$ cat config.mk
export PLATFORM = asap7
export DESIGN_NAME = mem_port_arbiter
export DESIGN_NICKNAME = d
export VERILOG_FILES = /design/src/rtl/mem_arb_pkg.sv /design/src/rtl/mem_arb_rr.sv /design/src/rtl/mem_port_arbiter.sv
export SDC_FILE = /design/constraint.sdc
export NUM_CORES = 1
export LEC_CHECK = 0
export BUFFER_PORTS_ARGS = -buffer_cell BUFx2_ASAP7_75t_R
export CELL_PAD_IN_SITES_DETAIL_PLACEMENT = 0
export CELL_PAD_IN_SITES_GLOBAL_PLACEMENT = 2
export CORE_MARGIN = 1.2
export CORE_UTILIZATION = 28
export CORNER = BC
export CTS_CLUSTER_SIZE = 8
export DETAILED_ROUTE_END_ITERATION = 8
export PLACE_DENSITY_LB_ADDON = 0.05
export SLEW_MARGIN = 20
export SYNTH_ARGS = -nofsm -noshare
export SYNTH_HDL_FRONTEND = slang
export SYNTH_HIERARCHICAL = 1
export SYNTH_MINIMUM_KEEP_SIZE = 0
export SYNTH_SLANG_ARGS = --single-unit
$ cat constraint.sdc
# times in ps, capacitances in fF
create_clock -name CLK -period 190 [get_ports CLK]
set_input_delay 19 -clock CLK [delete_from_list [all_inputs] [get_ports CLK]]
set_output_delay 19 -clock CLK [all_outputs]
set_load 0.5 [all_outputs]
$ cat src/rtl/mem_arb_pkg.sv
// Shared definitions for the RAM port arbiter: size codes, FSM states,
// requester identifiers and the default MOC timeout.
package mem_arb_pkg;

    // MS_2_0 size codes understood by ram256x8
    localparam logic [2:0] SIZE_BYTE = 3'b000;
    localparam logic [2:0] SIZE_HALF = 3'b001;
    localparam logic [2:0] SIZE_WORD = 3'b010;

    // Cycles allowed in STROBE without MOC before the access is aborted
    localparam int DEFAULT_TIMEOUT = 15;

    typedef enum logic [1:0] {
        ST_IDLE    = 2'b00,
        ST_SETUP   = 2'b01,
        ST_STROBE  = 2'b10,
        ST_RELEASE = 2'b11
    } arb_state_t;

    typedef enum logic {
        SRC_FETCH = 1'b0,
        SRC_DATA  = 1'b1
    } arb_src_t;

    // The RAM has no encoding with both low size bits set
    function automatic logic size_is_legal(input logic [2:0] size);
        return size[1:0] != 2'b11;
    endfunction

endpackage

$ cat src/rtl/mem_arb_rr.sv
// Two-input round-robin picker. On a tie the requester that was not served
// last wins; a lone request always wins. The last-served flag resets to
// input b so input a takes the first tie.
module mem_arb_rr (
    input  logic clk,
    input  logic reset,
    input  logic req_a,
    input  logic req_b,
    input  logic take,
    output logic gnt_a,
    output logic gnt_b
);

    logic last_b;

    assign gnt_a = req_a && (!req_b || last_b);
    assign gnt_b = req_b && (!req_a || !last_b);

    // Remember who was served when the grant is actually taken
    always_ff @(posedge clk) begin
        // NOTE: flops use non-blocking assignments so every register samples
        // pre-edge values, independent of the order the blocks are evaluated.
        if (reset) begin
            last_b <= 1'b1;
        end else if (take && (gnt_a || gnt_b)) begin
            last_b <= gnt_b;
        end
    end

endmodule

$ cat src/rtl/mem_port_arbiter.sv
// Shares the single MOV/MOC port of ram256x8 between instruction fetch and
// load/store. Each access runs IDLE -> SETUP -> STROBE -> RELEASE: fields are
// presented with MOV low for a cycle, MOV is held until MOC (or timeout),
// then MOV drops and the port waits for MOC to fall before going idle again.
module mem_port_arbiter
    import mem_arb_pkg::*;
#(
    parameter int TIMEOUT = DEFAULT_TIMEOUT
) (
    input  logic        CLK,
    input  logic        RESET,
    input  logic        if_req,
    input  logic [31:0] if_addr,
    output logic        if_ack,
    output logic [31:0] if_rdata,
    input  logic        d_req,
    input  logic        d_rw,
    input  logic [2:0]  d_size,
    input  logic [31:0] d_addr,
    input  logic [31:0] d_wdata,
    output logic        d_ack,
    output logic [31:0] d_rdata,
    output logic        err,
    output logic        MOV,
    output logic        ReadWrite,
    output logic [2:0]  MS_2_0,
    output logic [31:0] DataIn,
    output logic [31:0] Address,
    input  logic        MOC,
    input  logic [31:0] DataOut
);

    localparam int CNT_W = (TIMEOUT < 1) ? 1 : $clog2(TIMEOUT + 1);
    localparam logic [CNT_W-1:0] CNT_LAST = CNT_W'(TIMEOUT);

    arb_state_t       state;
    arb_state_t       state_next;
    arb_src_t         src;
    logic [CNT_W-1:0] strobe_cnt;
    logic             gnt_fetch;
    logic             gnt_data;
    logic             grant;
    logic             size_ok;
    logic             strobe_end;

    mem_arb_rr u_rr (
        .clk   (CLK),
        .reset (RESET),
        .req_a (if_req),
        .req_b (d_req),
        .take  (grant),
        .gnt_a (gnt_fetch),
        .gnt_b (gnt_data)
    );

    assign size_ok    = size_is_legal(d_size);
    // MOC has priority: a response in the last allowed cycle still succeeds
    assign strobe_end = MOC || (strobe_cnt == CNT_LAST);

    // State register
    always_ff @(posedge CLK) begin
        if (RESET) begin
            state <= ST_IDLE;
        end else begin
            state <= state_next;
        end
    end

    // Next-state logic; an illegal data size skips the RAM entirely
    always_comb begin
        // NOTE: every output of this block gets a default first, so no path
        // leaves a value unassigned and no latch is inferred.
        state_next = state;
        grant      = 1'b0;
        case (state)
            ST_IDLE: begin
                if (if_req || d_req) begin
                    grant      = 1'b1;
                    state_next = (gnt_data && !size_ok) ? ST_RELEASE : ST_SETUP;
                end
            end
            ST_SETUP:   state_next = ST_STROBE;
            ST_STROBE:  if (strobe_end) state_next = ST_RELEASE;
            ST_RELEASE: if (!MOC) state_next = ST_IDLE;
            default:    state_next = ST_IDLE;
        endcase
    end

    // RAM-facing fields, strobe counter, acks and read-data capture
    always_ff @(posedge CLK) begin
        if (RESET) begin
            src        <= SRC_DATA;
            strobe_cnt <= '0;
            MOV        <= 1'b0;
            ReadWrite  <= 1'b1;
            MS_2_0     <= 3'b000;
            Address    <= '0;
            DataIn     <= '0;
            if_ack     <= 1'b0;
            d_ack      <= 1'b0;
            err        <= 1'b0;
            if_rdata   <= '0;
            d_rdata    <= '0;
        end else begin
            // acks and err are single-cycle pulses
            if_ack <= 1'b0;
            d_ack  <= 1'b0;
            err    <= 1'b0;
            case (state)
                ST_IDLE: begin
                    if (grant) begin
                        if (gnt_fetch) begin
                            src       <= SRC_FETCH;
                            ReadWrite <= 1'b1;
                            MS_2_0    <= SIZE_WORD;
                            Address   <= if_addr;
                        end else if (size_ok) begin
                            src       <= SRC_DATA;
                            ReadWrite <= d_rw;
                            MS_2_0    <= d_size;
                            Address   <= d_addr;
                            DataIn    <= d_wdata;
                        end else begin
                            src   <= SRC_DATA;
                            d_ack <= 1'b1;
                            err   <= 1'b1;
                        end
                    end
                end
                ST_SETUP: begin
                    MOV        <= 1'b1;
                    strobe_cnt <= '0;
                end
                ST_STROBE: begin
                    if (strobe_end) begin
                        MOV <= 1'b0;
                        err <= !MOC;
                        if (src == SRC_FETCH) begin
                            if_ack <= 1'b1;
                        end else begin
                            d_ack <= 1'b1;
                        end
                        // A timed-out read returns zero rather than stale data
                        if (ReadWrite) begin
                            if (src == SRC_FETCH) begin
                                if_rdata <= MOC ? DataOut : '0;
                            end else begin
                                d_rdata <= MOC ? DataOut : '0;
                            end
                        end
                    end else begin
                        strobe_cnt <= strobe_cnt + CNT_W'(1);
                    end
                end
                default: ;
            endcase
        end
    end

endmodule

---- Word level (Yosys, flattened, before mapping) ----
Index checks and enable logic that the tools add are counted.
word-level totals
  bits in registers ....................... 144
  bits of input ports ..................... 137
  output and inout bits ................... 136
  logic and storage cells ................. 82
operators by class
  add/subtract/negate cells ............... 1
  equality and inequality tests ........... 9
  multiplexer cells ....................... 28
  bitwise logic cells ..................... 4
  reductions and logical operators ........ 26
operator list
  kind                                           count
  two-way mux 32 bit                             3
  two-way mux 1 bit                              13
  AND reduction 4 bit                            3
  inequality test 2 bit, second input constant   5
  two-way mux 2 bit                              4
  case mux 2 bit (4 select lines)                1
  case mux 4 bit (2 select lines)                1
  two-way mux 3 bit                              2
  case mux 1 bit (2 select lines)                3
  AND reduction 2 bit                            3
  AND reduction 3 bit                            2
  zero test 1 bit                                5
  logical OR 1 bit                               5
  adder 4 x 1 -> 4 bit, second input constant    1
  == test 2 bit, second input constant           2
  == test 4 bit, second input constant           1
  logical AND 1 bit                              4
  two-way mux 4 bit                              1
  inverter 1 bit                                 4
  nonzero test 2 bit                             2
  OR reduction 3 bit                             1
  == test 2 x 1 -> 1 bit, second input constant  1
  zero test 2 bit                                1

---- Longest topological paths before layout ----
Gate-level depths: netlist of run 1.
  depth in word-level cells ............... 7
  depth in mapped cells ................... 7
  gate-level depth less buffers ........... 6

---- Hierarchy ----
The synthesis of run 1 kept the hierarchy.
by module, submodules not included
  module            instances  cells an instance  area each (um^2)  sequential area each (um^2)
  mem_port_arbiter  1          842                100.165           41.699
  mem_arb_rr        1          9                  0.933             0.292

---- Worst setup path after synthesis of run 1 ----
No wires, ideal clock.
  path kind ............................... flip-flop to flip-flop
  start ................................... reg strobe_cnt[2]
  end ..................................... reg d_rdata[0]
  setup time .............................. 15.0 ps
  arrival ................................. 185.0 ps
  required time ........................... 175.0 ps
  slack ................................... -10.0 ps
  cell stages (with the launch flop) ...... 6
  buffers on the path ..................... 1
  period minus slack after synthesis ...... 200.0 ps
  cell sequence ........................... DFFHQNx1 OR4x2 AOI211x1 AND3x2 BUFx6f OA21x2
between the ends
  word-level cells in the longest chain between the ends .. 3
RTL lines
  what                                  line                     source
  start: declaration                    mem_port_arbiter.sv:39   logic [CNT_W-1:0] strobe_cnt;
  start signal: assignment              mem_port_arbiter.sv:152  strobe_cnt <= strobe_cnt + CNT_W'(1);
  == test 4 bit                         mem_port_arbiter.sv:58   assign strobe_end = MOC || (strobe_cnt == CNT_LAST);
  logical OR 1 bit                      mem_port_arbiter.sv:58
  AND reduction 4 bit (no source line)  n/a
  end signal: assignment                mem_port_arbiter.sv:148  d_rdata <= MOC ? DataOut : '0;
  end: declaration                      mem_port_arbiter.sv:22   output logic [31:0] d_rdata,
No other way between the ends.
A chain may end at the register's enable or synchronous reset.

---- Worst setup path in the final report of run 1 ----
  start ................................... reg strobe_cnt[2]
  end ..................................... reg d_rdata[10]
The elaborated chain is that of the path after synthesis.

==> metrics.txt, run 1 <==
final period utilization=0.968; Worst Tran Pin Value=102 ps; ratio of cells with drive above 1 in the final layout=0.560; GRT Total Usage=0.0813; Max-Cap Viols=0; mapped cell area=101 sq um; Crit path largest cell delay=43 ps; Initial Util=0.286; Total Power=3.52 mW; Syn Nets=988; Syn Area/Cell=0.119 sq um; Worst Path Arrival=239 ps; placed cells=1,224; worst ir drop on vdd=8.13 mV; Gate power share=0.255; Final Cell Area=146 sq um; Final Wtd Congestion=0.550; Pleak=93.3 nW; total net switching power=0.920 mW; core area=353 sq um; crit-path cells=OR4x2 > AOI211x1 > AND3x4 > OA21x2; wire length on M4=314 um; Synth area leaders=DFFHQNx1 (42%), OA211x2 (7.6%), AO21x1 (7.0%); Row Count=69; M3 WL=1.39 mm; Finished Layout Cells=1,493; final setup vio count=0; Required @ worst endpoint=245 ps; nets@finish=1,480; final hold slack=4.16 ps; PD cells=24,100 nW/um^2; most common cell after layout, fill and taps aside=BUFx2; Die Footprint=458 sq um; Antenna Violating Nets Remaining=0; fin crit period=184 ps; TritonCTS buffer count=17; post-DP HPWL=2.17 mm; library cells used by synthesis=27; internal power=2.60 mW; sequential power share=0.397; Vias/cell=6.16; ant diodes=0; Clock Latency Late Sink=64 ps; Final Util=0.414; Die Ht=21.4 um; Post-Syn Instances=851; number of I/O port buffers=272; Synth area leader=DFFHQNx1; Final Hold Viols=0; fmax=5430 MHz; number of top-level pins=273; Startpoint Class=flip-flop; gr ovfl total=0; power share of the clock group=0.349; final WL=3.11 mm; vias in the first global route=9,007; largest net degree at the start of global routing=66; RSZ-0062 raised after global routing=false; first-pass GRT wire length=4.70 mm; clock skew=3.83 ps; drc violations=0; CTS tree=built; synthesized flop and latch total=144; Die W=21.4 um; clock-pin transition on the worst setup and hold timing paths=12 ps; clk root buf=BUFx4; routed via count=9,195; Rel. slew slack=0.680; Ys Warns=33; max layer used=M5; placed cell area=123 sq um; critical path type=reg2reg; status=finished clean; post-synthesis sequential area ratio=0.415; M2 WL=1.26 mm; switching share of power=0.262; Max clock buf depth=2; DRT Pass-1 Iters=4; share of the synthesized area in the top cell type=0.415; slowest CP cell=DFFHQNx2; Sink Count=144; CTS H-tree depth=4; Starting DRT DRC Count=158; CP Max Fanout=32; type of the tightest min-delay check=in2reg; Max Slew Vio Count=0; Worst setup EP type=flip-flop; Routed WL per cell=2.08 um; most frequent cells in the layout=BUFx2 (512), INVx1 (149), DFFHQNx1 (143), AO21x1 (81), NOR2x1 (67); Area growth syn-to-layout=44.7%
## worst paths after layout
kind / startpoint / end / slack (ps) / depth (start not counted)
min reg2reg: MS_2_0[1] / MS_2_0[1] / 50 / 2
max: strobe_cnt[2] / d_rdata[10] / 6 / 4
min: d_size[2] / MS_2_0[2] / 4 / 5
max reg2reg: strobe_cnt[2] / d_rdata[10] / 6 / 4
## per-layer routing
layer  up-vias  track usage
M1        3801            -
M2        4750        0.174
M3         492        0.154
M4         152       0.0443
M5           0       0.0265
M6           0            0
M7           -            0
## flip-flops by register name (all words and copies together), names as in the netlist
register	cells
Address	32
DataIn	32
MOV	1
MS_2_0	3
ReadWrite	1
d_ack	1
d_rdata	32
err	1
if_ack	1
if_rdata	32
src	1
state	2
strobe_cnt	4
u_rr/last_b	1
## cells in the mapped netlist
| cell | instances |
|---|---|
| OA211x2 | 66 |
| OR4x1 | 35 |
| AND4x1 | 29 |
| BUFx2 | 63 |
| DFFHQNx1 | 144 |
| AO21x2 | 25 |
| OA21x2 | 36 |
| OR2x2 | 2 |
| OR4x2 | 2 |
| INVx1 | 151 |
| INVx2 | 1 |
| AOI21x1 | 4 |
| AND3x2 | 1 |
| NOR2x1 | 67 |
| AND3x1 | 37 |
| AO21x1 | 81 |
| BUFx6f | 3 |
| AO32x1 | 1 |
| AOI211x1 | 2 |
| AND2x2 | 36 |
| NAND2x1 | 37 |
| AO211x2 | 1 |
| OAI21x1 | 5 |
| BUFx3 | 10 |
| OR3x1 | 5 |
| AND4x2 | 6 |
| AND5x1 | 1 |
## power by group through the flow
| stage | Clock (mW) | Sequential (mW) | Combinational (mW) |
|---|---|---|---|
| 3_3_place_gp | 0 | 1.43 | 0.793 |
| 6_report | 1.23 | 1.40 | 0.897 |
| 4_1_cts | 1.25 | 1.40 | 0.905 |
| 5_1_grt | 1.28 | 1.40 | 0.947 |
| 3_5_place_dp | 0 | 1.43 | 0.787 |
| 2_1_floorplan | 0 | 1.42 | 0.541 |
## worst max-delay path, delay by kind of cell, from the launching register on
| family | cells | cell delay, ps |
|---|---|---|
| flip-flops | 1 | 43 |
| AO/OA/AOI/OAI | 2 | 47 |
| AND/OR/NAND/NOR | 2 | 77 |
## timing repair
action                     in CTS  in global routing
setup endpoints to repair       1                 18
hold buffers                  236                  0
setup buffers                   0                  2
gates cloned                    0                  0
resized for setup               1                  1
hold endpoints to repair      107                  0
pin swaps                       0                  1
## metrics by stage
step | setup TNS (ps) | setup WS [ps]
6_report | 0 | 6.00
5_1_grt | 0 | 0.517
4_1_cts | 0 | 2.58
2_1_floorplan | -262 | -5.61
3_3_place_gp | 0 | 6.51
3_5_place_dp | 0 | 6.03
## layout make-up
cell class / count / area [sq um]
Fill cell: 2000 / 207
Multi-Input combinational cell: 479 / 46.6
Sequential cell: 144 / 42.0
Timing Repair Buffer: 549 / 41.4
Inverter: 152 / 6.71
Clock buffer: 30 / 5.38
Tap cell: 138 / 4.02
Clock inverter: 1 / 0.0729
## kinds of logic after synthesis
group	share of synthesized area
flops	0.415
simple gates	0.235
buf+inv	0.124
compound gates	0.225
(Power assumes the default switching activity.)
==> run 2, diff against run 1 <==
--- a/config.mk
+++ b/config.mk
@@ -16,2 +16,3 @@
 export PLACE_DENSITY_LB_ADDON = 0.05
+export REMOVE_ABC_BUFFERS = 1
 export SLEW_MARGIN = 20
==> constraint.sdc (replaced) <==
# times in ps, capacitances in fF
create_clock -name CLK -period 190 [get_ports CLK]
set_input_delay 9.5 -clock CLK [delete_from_list [all_inputs] [get_ports CLK]]
set_output_delay 9.5 -clock CLK [all_outputs]
set_load 0.5 [all_outputs]
==> run 2 against run 1 <==
Compared with the run above:
- the run now ends with hold timing unresolved
- sequential share of layout area is 1.1 points lower
- global-route usage barely moved
- final cell count increased by 5.0%
- worst setup slack got worse by 4.3 ps
- via count rose by 3.9%
- sequential power is essentially flat
- largest cell class is now non-clock buffers
- largest power group unchanged
- highest routed layer unchanged
==> metrics.txt, run 2 (synthesized netlist as in run 1, its figures left out) <==
status=finished with violations; failing checks=hold timing; PD cells=23,400 nW/um^2 (-2.9%); type of the tightest min-delay check=in2reg; Finished Layout Cells=1,568 (+5.0%); number of I/O port buffers=272 (unchanged); internal power=2.59 mW (-0.31%); fmax=5310 MHz (-2.3%); final hold slack=-2.86 ps (-7.02 ps); CP Max Fanout=27 (-16%); Max Slew Vio Count=0 (unchanged); ant diodes=0 (unchanged); TritonCTS buffer count=17 (unchanged); CTS H-tree depth=4 (unchanged); clock skew=3.54 ps (-0.299 ps); nets@finish=1,556 (+5.1%); Starting DRT DRC Count=150 (-5.1%); Final Hold Viols=1 (+1); power share of the clock group=0.336 (-0.013); largest net degree at the start of global routing=62 (-6.1%); post-DP HPWL=2.15 mm (-0.77%); Area growth syn-to-layout=50.5%; final period utilization=0.991 (+0.0226); DRT Pass-1 Iters=6 (+2); Worst R2R End=Address[1]; Worst Hold End=if_rdata[11]; Row Count=69 (unchanged); Die W=21.4 um (unchanged); sequential power share=0.393 (-0.004); placed cell area=124 sq um (+0.54%); number of top-level pins=273 (unchanged); clock-pin transition on the worst setup and hold timing paths=13 ps (about the same); Final Util=0.431 (+0.0166); clk root buf=BUFx4; routed via count=9,552 (+3.9%); worst ir drop on vdd=7.09 mV (-13%); Initial Util=0.286 (unchanged); worst slack, placed=10.2 ps (+4.14 ps); first-pass GRT wire length=4.75 mm (+1.0%); total net switching power=0.963 mW (+4.7%); Final Cell Area=152 sq um (+4.0%); min-delay src=RESET; Worst setup EP type=flip-flop; Gate power share=0.272 (+0.017); Worst R2R Setup Slack=2 ps (-4 ps); Routed WL per cell=2.03 um (-2.7%); critical path type=reg2reg; final worst slack=1.69 ps (-4.30 ps); Final Wtd Congestion=0.540 (-1.7%); Antenna Violating Nets Remaining=0 (unchanged); Clock Latency Late Sink=63 ps (about the same); most common cell after layout, fill and taps aside=BUFx2; GRT Total Usage=0.0813 (+0.0000873); final WL=3.18 mm (+2.2%); fin crit period=188 ps (+4.30 ps); Startpoint Class=flip-flop; most frequent cells in the layout=BUFx2 (581), INVx1 (150), DFFHQNx1 (144), AO21x1 (81), NOR2x1 (67); Max-Cap Viols=0 (unchanged); Critical R2R Launch=u_rr/last_b; core area=353 sq um (unchanged); Setup TNS=0 ps (unchanged); drc violations=0 (unchanged); Pleak=97.5 nW (+4.6%); placed cells=1,227 (+0.25%); Worst Hold Path Cells=4 (-1); Die Ht=21.4 um (unchanged); CTS tree=built; ratio of cells with drive above 1 in the final layout=0.582 (+0.0217); gr ovfl total=0 (unchanged); Sink Count=144 (unchanged); switching share of power=0.271 (+0.00953); Max clock buf depth=2 (unchanged); Reg2Reg Depth=7 (+3); Worst Tran Pin Value=185 ps (+82.4 ps); RSZ-0062 raised after global routing=true; Required @ worst endpoint=249 ps (+4 ps); Rel. slew slack=0.423 (-0.258); Worst Path Arrival=247 ps (+8 ps); Die Footprint=458 sq um (unchanged); vias in the first global route=9,191 (+2.0%); final setup vio count=0 (unchanged); Fill cells=1,982 (-0.90%); Vias/cell=6.09 (-1.1%)
-- run 2: cell types whose count changed in the layout (fill, tap and decap cells not counted), sizes merged --
cell,delta
BUF,+69
INV,+6
-- run 2: final cells by class --
class / instances / area, sq um / area share
sequential: 144 / 42.0 / 0.276
tap: 138 / 4.02 / 0.0264
multi-input combinational: 479 / 46.5 / 0.306
inverter: 152 / 6.68 / 0.0439
clock inverter: 7 / 0.539 / 0.00355
clock buffer: 23 / 4.71 / 0.0310
timing repair buffer: 625 / 47.7 / 0.313
-- run 2: per-stage QoR --
stage,hold slack [ps],total power [mW]
after global routing,0.214,3.66
after floorplan,4.23,1.92
after global placement,32.0,2.23
after detailed placement,32.0,2.23
final,-2.86,3.55
after CTS,-17.9,3.55
-- run 2: power groups by stage --
stage | Sequential [mW] | Clock, mW | Combinational, mW
after floorplan | 1.44 | 0 | 0.476
after global placement | 1.43 | 0 | 0.798
after detailed placement | 1.43 | 0 | 0.797
after CTS | 1.40 | 1.21 | 0.941
after global routing | 1.40 | 1.24 | 1.02
final | 1.40 | 1.19 | 0.965
-- run 2: worst max-delay path by stage --
stage,from,endpoint,slack [ps],cells after the start
CTS,u_rr/last_b,Address[21],0.2,7
global route,u_rr/last_b,Address[21],-4,7
finish,u_rr/last_b,Address[1],2,7
detailed placement,strobe_cnt[2],d_rdata[0],10,5
global placement,strobe_cnt[2],d_rdata[15],11,5
floorplan,state[1],MS_2_0[1],-155,4
-- run 2: repair_timing --
action,in CTS,in global routing
setup buffers,0,1
hold buffers,252,57
resized for setup,0,4
hold endpoints to repair,136,54
setup endpoints to repair,0,24
-- run 2: per-layer routing --
metal / global-route usage / vias up / routed length (um) / share of wire
M1: - / 3952 / - / -
M2: 0.182 / 4936 / 1350 / 0.42
M3: 0.147 / 505 / 1360 / 0.43
M4: 0.0431 / 159 / 311 / 0.098
M5: 0.0285 / 0 / 153 / 0.048
M6: 0 / 0 / 0 / 0
M7: 0 / - / 0 / 0
-- run 2: critical path, cell delays in order, from the launching register on --
cell	delay, ps
DFFHQNx1	45
AOI21x1	23
INVx1	15
BUFx6f	20
AO21x1	22
BUFx2	13
OA211x2	21
BUFx2	14
==> run 3, diff against run 2 <==
- CORE_ASPECT_RATIO: default -> 0.6
==> run 3 against run 2 <==
Compared with the run above:
- the flow now finishes without violations
- total power grew 14%
- highest routed layer unchanged
- critical path depth shrank 2
- cell area shrank 0.80%
==> metrics.txt, run 3 (synthesized netlist as in run 1, its figures left out) <==
GRT Total Usage=0.0805 (-0.000835); fin crit period=185 ps (-3.73 ps); Routed WL per cell=2.06 um (+1.6%); PD cells=26,800 nW/um^2 (+15%); Final Cell Area=151 sq um (-0.80%); Worst setup EP type=flip-flop; CTS tree=built; number of I/O port buffers=272 (unchanged); Antenna Violating Nets Remaining=0 (unchanged); CTS H-tree depth=4 (unchanged); Starting DRT DRC Count=194 (+29%); Max clock buf depth=2 (unchanged); Worst Tran Pin Value=91.8 ps (-93.0 ps); ratio of cells with drive above 1 in the final layout=0.572 (-0.0102); Die W=26.9 um (+26%); status=finished clean; largest net degree at the start of global routing=55 (-11%); TritonCTS buffer count=17 (unchanged); worst ir drop on vdd=9.32 mV (+31%); type of the tightest min-delay check=in2reg; Worst Path Arrival=238 ps (-9 ps); gr ovfl total=0 (unchanged); Final Util=0.431 (about the same); post-DP HPWL=2.15 mm (about the same); Critical R2R Launch=strobe_cnt[3]; first-pass GRT wire length=4.75 mm (about the same); min-delay src=MOC; delay-heaviest family, CP=simple AND/OR/NAND/NOR gates; most frequent cells in the layout=BUFx2 (540), INVx1 (150), DFFHQNx1 (144), AO21x1 (81), NOR2x1 (67); Startpoint Class=flip-flop; Max Slew Vio Count=0 (unchanged); crit-path cells=OR4x2 > AO211x2 > OR3x1 > BUFx6f > AO21x2; Final Wtd Congestion=0.543 (+0.41%); DRT Pass-1 Iters=4 (-2); Initial Util=0.289 (+0.00250); Clock Latency Late Sink=58 ps (-5 ps); final worst slack=5.42 ps (+3.73 ps); Buffers & Inverters on Critical Path=1 (-3); Die Footprint=461 sq um (+0.66%); placed cell area=123 sq um (-1.0%); clock-pin transition on the worst setup and hold timing paths=10 ps (-4 ps); final hold slack=0.318 ps (+3.18 ps); routed via count=9,451 (-1.1%); clk root buf=BUFx8; CP Max Fanout=24 (-11%); final setup vio count=0 (unchanged); Max-Cap Viols=0 (unchanged); fmax=5420 MHz (+2.0%); final period utilization=0.971 (-0.0196); ant diodes=0 (unchanged); Critical path origin=strobe_cnt[3]; Die Ht=17.1 um (-20%); Final Hold Viols=0 (-1); slowest CP cell=OR4x2; Row Count=53 (-23%); critical path type=reg2reg; Area growth syn-to-layout=49.3%; Vias/cell=6.29 (+3.3%); most common cell after layout, fill and taps aside=BUFx2; Crit path largest cell delay=38 ps (-7 ps); worst slack, placed=9.44 ps (-0.723 ps); drc violations=0 (unchanged); Required @ worst endpoint=244 ps (-5 ps); nets@finish=1,520 (-2.3%); RSZ-0062 raised after global routing=false; vias in the first global route=9,261 (+0.76%); Sink Count=144 (unchanged); final WL=3.10 mm (-2.6%); number of top-level pins=273 (unchanged); Rel. slew slack=0.713 (+0.291); clock skew=4.14 ps (+0.609 ps); core area=350 sq um (-0.87%); Pleak=98.4 nW (+0.90%)
-- run 3: tightest hold or removal path: stages --
cell and delay (ps):
BUFx2 14, INVx1 14, AO21x1 18, AND2x2 13
-- run 3: final timing paths --
path,cells past startpoint,end,slack [ps]
hold / removal,4,err,0.3
hold reg to reg,2,MS_2_0[1],48
setup / recovery,5,if_rdata[13],5
setup reg to reg,5,if_rdata[13],5
-- run 3: through the flow --
| step | instances | setup TNS [ps] | power (mW) |
|---|---|---|---|
| floorplan | 775 | -16559 | 1.92 |
| global placement | 1196 | 0 | 2.23 |
| detailed placement | 1196 | 0 | 2.22 |
| CTS | 1474 | 0 | 4.06 |
| global route | 1502 | 0 | 4.16 |
| finish | 1502 | 0 | 4.04 |
-- run 3: layer usage --
metal / up-vias / global-route usage / wire (um)
M5: 0 / 0.0349 / 189
M1: 3882 / - / -
M4: 215 / 0.0312 / 235
M6: 0 / 0 / 0
M3: 484 / 0.157 / 1440
M2: 4870 / 0.171 / 1230
M7: - / 0 / 0
-- run 3: layout make-up --
type | instances | area [sq um]
Clock buffer | 25 | 7.35
Clock inverter | 7 | 0.656
Fill cell | 1896 | 199
Inverter | 152 | 6.68
Multi-Input combinational cell | 479 | 46.5
Sequential cell | 144 | 42.0
Tap cell | 106 | 3.09
Timing Repair Buffer | 589 | 44.6
-- run 3: what timing repair did --
item | 4_1_cts | 5_1_grt
hold endpoints to repair | 137 | 28
gates resized for setup | 0 | 2
setup buffers | 0 | 6
setup endpoints to repair | 0 | 43
hold buffers | 246 | 22
-- run 3: power by group --
group	switching [mW]	internal, mW
clock network	0.573	1.13
registers	0.0663	1.33
logic	0.402	0.541
